===== src/rtl/pacman_mover.sv =====
// pacman_mover: per-tick map probe, wall blocking, tunnel wrap and orb consumption for Pac-Man.
// Shares the map RAM port with the display scanner; map_sel claims it from RD through WRITE.
module pacman_mover #(
    parameter int          START_X      = 10,
    parameter int          START_Y      = 15,
    parameter int          READ_LATENCY = 2,
    parameter logic [8:0]  ORB_TOTAL    = 9'd180
) (
    input  logic        clock_50,
    input  logic        resetn,
    input  logic        step,
    input  logic [3:0]  dir_in,
    input  logic [2:0]  map_q,
    output logic [4:0]  map_x,
    output logic [4:0]  map_y,
    output logic [2:0]  map_data,
    output logic        map_wren,
    output logic        map_sel,
    output logic [4:0]  pac_x,
    output logic [4:0]  pac_y,
    output logic [1:0]  pac_dir,
    output logic [15:0] score,
    output logic [8:0]  orbs_left,
    output logic        level_clear,
    output logic        power_pulse,
    output logic        step_done
);
    typedef enum logic [2:0] {IDLE, RD, WAIT, DECIDE, WRITE, DONE} state_t;

    localparam logic [7:0] WAIT_LOAD = 8'(READ_LATENCY > 1 ? READ_LATENCY - 2 : 0);

    state_t      state;
    logic [1:0]  try_dir;
    logic [1:0]  req_dir;
    logic [7:0]  wait_cnt;
    logic        big_orb;
    logic [9:0]  req_tgt;
    logic [9:0]  pac_tgt;
    logic [16:0] score_sum;

    // Neighbour cell in heading d with wrap at both tunnel edges; returns {x, y}.
    function automatic logic [9:0] target(input logic [1:0] d, input logic [4:0] x, input logic [4:0] y);
        return d == 2'd0 ? {(x == 5'd20 ? 5'd0 : x + 5'd1), y} :
               d == 2'd1 ? {(x == 5'd0 ? 5'd20 : x - 5'd1), y} :
               d == 2'd2 ? {x, (y == 5'd20 ? 5'd0 : y + 5'd1)} :
                           {x, (y == 5'd0 ? 5'd20 : y - 5'd1)};
    endfunction

    assign req_dir     = dir_in[3] ? 2'd3 : dir_in[2] ? 2'd2 : dir_in[1] ? 2'd1 : dir_in[0] ? 2'd0 : pac_dir;
    assign req_tgt     = target(req_dir, pac_x, pac_y);
    assign pac_tgt     = target(pac_dir, pac_x, pac_y);
    assign score_sum   = {1'b0, score} + (big_orb ? 17'd50 : 17'd10);
    assign map_data    = 3'b000;
    assign level_clear = orbs_left == 9'd0;

    always_ff @(posedge clock_50 or negedge resetn) begin
        if (!resetn) begin
            state       <= IDLE;
            try_dir     <= 2'd1;
            wait_cnt    <= 8'd0;
            big_orb     <= 1'b0;
            map_x       <= 5'd0;
            map_y       <= 5'd0;
            map_wren    <= 1'b0;
            map_sel     <= 1'b0;
            pac_x       <= 5'(START_X);
            pac_y       <= 5'(START_Y);
            pac_dir     <= 2'd1;
            score       <= 16'd0;
            orbs_left   <= ORB_TOTAL;
            power_pulse <= 1'b0;
            step_done   <= 1'b0;
        end else begin
            map_wren    <= 1'b0;
            power_pulse <= 1'b0;
            step_done   <= 1'b0;
            case (state)
                IDLE: if (step) begin
                    try_dir        <= req_dir;
                    {map_x, map_y} <= req_tgt;
                    map_sel        <= 1'b1;
                    state          <= RD;
                end
                RD: begin
                    wait_cnt <= WAIT_LOAD;
                    state    <= READ_LATENCY > 1 ? WAIT : DECIDE;
                end
                WAIT: begin
                    wait_cnt <= wait_cnt - 8'd1;
                    if (wait_cnt == 8'd0) state <= DECIDE;
                end
                DECIDE: if (map_q <= 3'd2) begin
                    // map_x/map_y still hold the probed cell, which becomes the new position
                    pac_x   <= map_x;
                    pac_y   <= map_y;
                    pac_dir <= try_dir;
                    big_orb <= map_q == 3'd1;
                    if (map_q != 3'd0) begin
                        map_wren    <= 1'b1;
                        power_pulse <= map_q == 3'd1;
                        state       <= WRITE;
                    end else begin
                        map_sel   <= 1'b0;
                        step_done <= 1'b1;
                        state     <= DONE;
                    end
                end else if (try_dir != pac_dir) begin
                    try_dir        <= pac_dir;
                    {map_x, map_y} <= pac_tgt;
                    state          <= RD;
                end else begin
                    map_sel   <= 1'b0;
                    step_done <= 1'b1;
                    state     <= DONE;
                end
                WRITE: begin
                    score     <= score_sum[16] ? 16'hFFFF : score_sum[15:0];
                    orbs_left <= orbs_left - 9'(orbs_left != 9'd0);
                    map_sel   <= 1'b0;
                    step_done <= 1'b1;
                    state     <= DONE;
                end
                DONE: state <= IDLE;
                default: state <= IDLE;
            endcase
        end
    end
endmodule


===== config.mk =====
export PLATFORM = ihp-sg13g2
export DESIGN_NAME = pacman_mover
export DESIGN_NICKNAME = d
export VERILOG_FILES = /design/src/rtl/pacman_mover.sv
export SDC_FILE = /design/constraint.sdc
export NUM_CORES = 1
export LEC_CHECK = 0
export BUFFER_PORTS_ARGS = -buffer_cell sg13g2_buf_2
export CELL_PAD_IN_SITES_DETAIL_PLACEMENT = 0
export CELL_PAD_IN_SITES_GLOBAL_PLACEMENT = 1
export CORE_ASPECT_RATIO = 0.6
export CORE_UTILIZATION = 40
export DETAILED_ROUTE_END_ITERATION = 10
export PLACE_DENSITY = 0.73
export SLEW_MARGIN = 10
export SYNTH_ARGS = -nofsm -noshare
export SYNTH_HDL_FRONTEND = slang
export SYNTH_SLANG_ARGS = --single-unit

===== constraint.sdc =====
create_clock -name clock_50 -period 1.9 [get_ports clock_50]
set_clock_uncertainty 0.1 [all_clocks]
set_input_delay 0.19 -clock clock_50 [delete_from_list [all_inputs] [get_ports clock_50]]
set_output_delay 0.19 -clock clock_50 [all_outputs]
set_load 0.03 [all_outputs]

---- Word level (Yosys, flattened, before mapping) ----
Cells that the tools add are included.
storage, ports and cells
  register bits after elaboration ......... 65
  input port bits ......................... 10
  output and inout bits ................... 55
  word-level logic and storage cells ...... 107
operators by class
  $add $sub $neg .......................... 7
  $lt $le $gt $ge ......................... 1
  equal/unequal tests ..................... 18
  multiplexer cells ....................... 50
  reductions and logical operators ........ 16
operators with widths
  operator               count
  $mux W5                12
  $mux W10               4
  $pmux W5 S2            2
  $add A16 B6 Y17        1
  $mux W16               1
  $pmux W8 S2            1
  $pmux W3 S5            1
  $mux W1                14
  $mux W2                7
  $mux W3                4
  $add A5 B1 Y5 const B  2
  $eq A5 B5 Y1 const B   2
  $logic_not A5 Y1       2
  $sub A5 B1 Y5 const B  2
  $logic_not A9 Y1       1
  $reduce_bool A9 Y1     1
  $sub A9 B1 Y9          1
  $logic_not A8 Y1       1
  $ne A2 B2 Y1 const B   4
  $reduce_and A4 Y1      2
  $sub A8 B1 Y8 const B  1
  $eq A3 B1 Y1 const B   2
  $eq A3 B2 Y1 const B   2
  $mux W6                1
  14 further kinds       21

---- Depth between registers and ports, before layout ----
  word-level depth ........................ 10
  gate-level depth with buffers ........... 9
  mapped depth without buffers ............ 6

---- Least setup slack after synthesis ----
No wires, ideal clock.
  kind .................................... register -> register
  start ................................... register orbs_left[6]
  end ..................................... register orbs_left[3]
  library setup time ...................... 0.128 ns
  data arrival time ....................... 1.328 ns
  required time ........................... 1.672 ns
  path slack .............................. 0.344 ns
  cell stages (with the launch flop) ...... 7
  buffers on the path ..................... 0
  clock period less this slack ............ 1.556 ns
  path through ............................ dfrbpq_1 nor2b_1 nand2_1 nor4_1 nor3_2 nand2_1 xnor2_1
on the way
  longest elaborated chain between the ends .. 2
RTL lines
  element                 RTL line  source
  start, declared         23        output logic [8:0] orbs_left,
  start signal, assigned  118       orbs_left <= orbs_left - 9'(orbs_left != 9'd0);
  $reduce_bool A9 Y1      118
  $sub A9 B1 Y9           118
No other way between the ends.
A chain may end at the register's enable or synchronous reset.

---- Final worst setup path ----
  start ................................... register state[2]
  end ..................................... register map_x[2]
on the way
  longest elaborated chain between the ends .. 3
  elaborated cells between the ends (all ways) .. 8
  those cells by class .................... 4 x eq/ne; 1 x mux; 3 x reduce/logical
RTL lines
  element                                                                     RTL line  source
  start, declared                                                             32        state_t state;
  start signal, assigned                                                      86        state <= READ_LATENCY > 1 ? WAIT : DECIDE;
  $eq A3 B2 Y1 / $logic_not A3 Y1 (equally long branches)                     77        case (state)
  $ne A2 B2 Y1 (no source line) / $reduce_bool A2 Y1 (equally long branches)  n/a
  $reduce_and A4 Y1 (no source line)                                          n/a
  end signal, assigned                                                        80        {map_x, map_y} <= req_tgt;
  end signal, assigned                                                        109       {map_x, map_y} <= pac_tgt;
  end, declared                                                               14        output logic [4:0] map_x,
Several ways; a longest one is shown, not always the timed one.

==> run metrics <==
routed vias around 3700; area leader, netlist dfrbpq_1; CTS Sinks 65; clk buf depth 2; min Tclk post-route roughly 1600 ps; grt Metal3 use 0.1218; Final Hold Viols 0; arrival time at the worst endpoint 1690 ps; Worst setup EP type flop; tap cells 0; root buf cell buf_8; top cells by count, synth dfrbpq_1, o21ai_1, nand2_1; Metal2 wire length ~7600 um; Finished Layout Cells around 600; max cap viols 0; final setup TNS 0 ps; DR WL Metal4 ~280 um; Post-CTS Hold Fix Bufs 3; final slew viol count 0; ANT cells 0; H-Tree Level Count 4; Crit Path Category reg2reg; Most used DFF post-synth dfrbpq_1; most common cell in the netlist dfrbpq_1; vias per inst a little over 6; DR iter-0 viols between 200 and 300; max frequency 617.6 MHz; vias in the first global route 3822; chip width approximately 210 um; GRT Total Usage 0.07066; final setup violation count 0; postcts setup bufs 0; Cells after Synth a little under 500; synthesized flop and latch total between 60 and 70; clk slew on worst S/H paths roughly 30 ps; DR DRC count 0; P_leak 616.7 nW; Cells after DPL between 500 and 600; maximum VDD drop around 0.0075 V; PostCTS Resize Cnt 0; Startpoint Class flop; Die ar. slightly below 30000 um^2; # nets final 589; DR WL/cell around 25 um; Synth area leaders dfrbpq_1, o21ai_1, a21oi_1; Syn. warnings 1; largest net degree at the start of global routing 17; core box area 17730 um^2; crit share post-route 0.8522; RSZ-0062 raised after global routing false; outcome finished with violations; first-pass GRT wire length ~24000 um; total gr overflow 0; DRT Pass-1 Iters 4; PwrDens around 820 nW/um^2; synthesized area per cell ~15 um^2; I/O Pins 65; Metal3 WL about 7000 um; Final GP Congestion slightly below 0.5; register area share after synthesis 0.4360; worst hold path class in2reg; share of post-route cells with drive strength above 1 0.1486; Post-Route WL around 15000 um; Distinct cells, synth 35; area fraction of the dominant cell type after synthesis 0.4360; DIE HEIGHT roughly 140 um; TritonCTS clock tree done; synthesis-to-finish area growth 18.86%; Max FO, Critical Path 7; busiest grt layer Metal2; failing checks max-fanout violations; ANT nets after route 0; Metal2 Use GR 0.1647; Metal4 usage 0.001082; synthesized area 7303 um^2; Initial Utilization 0.4118; max-fanout violation count 1; dpl hpwl between 10000 and 15000 um; fill cell count about 1100; relative slew slack 0.8324; Num CTS Buffers 17; Worst Tran Pin Value roughly 420 ps; I/O Buffers 61; clock latency on the worst-skew pair 290 ps; num rows 27; Worst EP required a little under 2000 ps; initial antenna violation count 0
[routing by layer]
layer   up-vias  share of wire
Metal1     1932              -
Metal2     1664           0.51
Metal3       56           0.47
Metal4        0          0.019
Metal5        -              0
[final timing paths]
path	startpoint	to	slack (ps)	depth (start not counted)
max	state[2]$_DFFE_PN0P_	map_x[2]$_DFFE_PN0P_	280	8
min	map_q[0]	map_wren$_DFF_PN0_	40	3
max reg2reg	state[2]$_DFFE_PN0P_	map_x[2]$_DFFE_PN0P_	280	8
min reg2reg	orbs_left[8]$_DFFE_PN0P_	orbs_left[8]$_DFFE_PN0P_	190	1
max in group asynchronous	resetn	state[1]$_DFFE_PN0P_	1190	3
min in group asynchronous	resetn	orbs_left[2]$_DFFE_PN1P_	50	1
[layout by cell type (no fill, tap or decap), types with 4 or more instances in the layout]
| cell type | instances |
|---|---|
| or3_1 | 4 |
| buf_2 | 63 |
| mux2_1 | 14 |
| or2_1 | 6 |
| a221oi_1 | 10 |
| and2_1 | 10 |
| xor2_1 | 5 |
| a21o_1 | 14 |
| nor2b_1 | 12 |
| nor2_1 | 43 |
| nand2_1 | 47 |
| nand4_1 | 8 |
| nor4_1 | 5 |
| buf_16 | 16 |
| a22oi_1 | 11 |
| nor3_1 | 15 |
| a21oi_1 | 41 |
| nand2b_1 | 14 |
| nand3_1 | 18 |
| xnor2_1 | 12 |
| dfrbpq_1 | 65 |
| buf_1 | 41 |
| inv_1 | 38 |
| nand3b_1 | 6 |
| o21ai_1 | 55 |
[layout make-up]
cell class              instances  area, um^2  share of cell area
multi-input cells             362        3600              0.4147
flip-flops and latches         65        3184              0.3668
repair buffers                107       918.1              0.1058
clock buffers                  17       749.3             0.08633
inverters                      23       125.2             0.01442
clock inverters                15       81.65            0.009406
tie cells                       3       21.77            0.002508
[where the power goes]
group          switching (mW)  total (mW)  internal (mW)
clock                   0.521        1.80           1.28
combinational            1.50        2.44          0.938
sequential              0.362        2.89           2.52
[critical path, stage by stage, from the launching register on]
cell and delay [ps]:
dfrbpq_1 220, nand3b_1 150, buf_1 150, buf_1 170
nand2_1 130, and2_1 160, nand4_1 140, a221oi_1 170
or3_1 120
[metrics by stage]
stage	utilization	hold WS [ps]	setup slack [ps]	total power [mW]	cell area, um^2
after floorplan	-	157.2	344.5	4.663	7317
after global placement	0.4398	176.6	320.5	5.303	7800
after detailed placement	0.4398	175.8	294.0	5.327	7800
after CTS	0.4895	34.02	277.0	7.163	8680
after global routing	0.4895	34.79	118.7	7.541	8680
final	0.4895	44.92	280.9	7.125	8680
[kinds of logic (layout without fill, tap and decap cells)]
group	Yosys count	in the layout	share of synthesized area
multiplexers	14	14	0.03478
XOR/XNOR	17	17	0.03379
other	1	3	0.0009938
flip-flops	65	65	0.4360
AND/OR/NAND/NOR	200	200	0.2445
AO/OA/AOI/OAI	131	131	0.1798
buffers and inverters	61	162	0.07007
[sequential cells by signal (all words and copies together), names as in the netlist]
register,count
map_sel,1
pac_y,5
pac_dir,2
map_x,5
try_dir,2
power_pulse,1
map_wren,1
big_orb,1
orbs_left,9
step_done,1
map_y,5
state,3
score,16
pac_x,5
wait_cnt,8
Note: power is estimated with default switching activity, not from simulation.
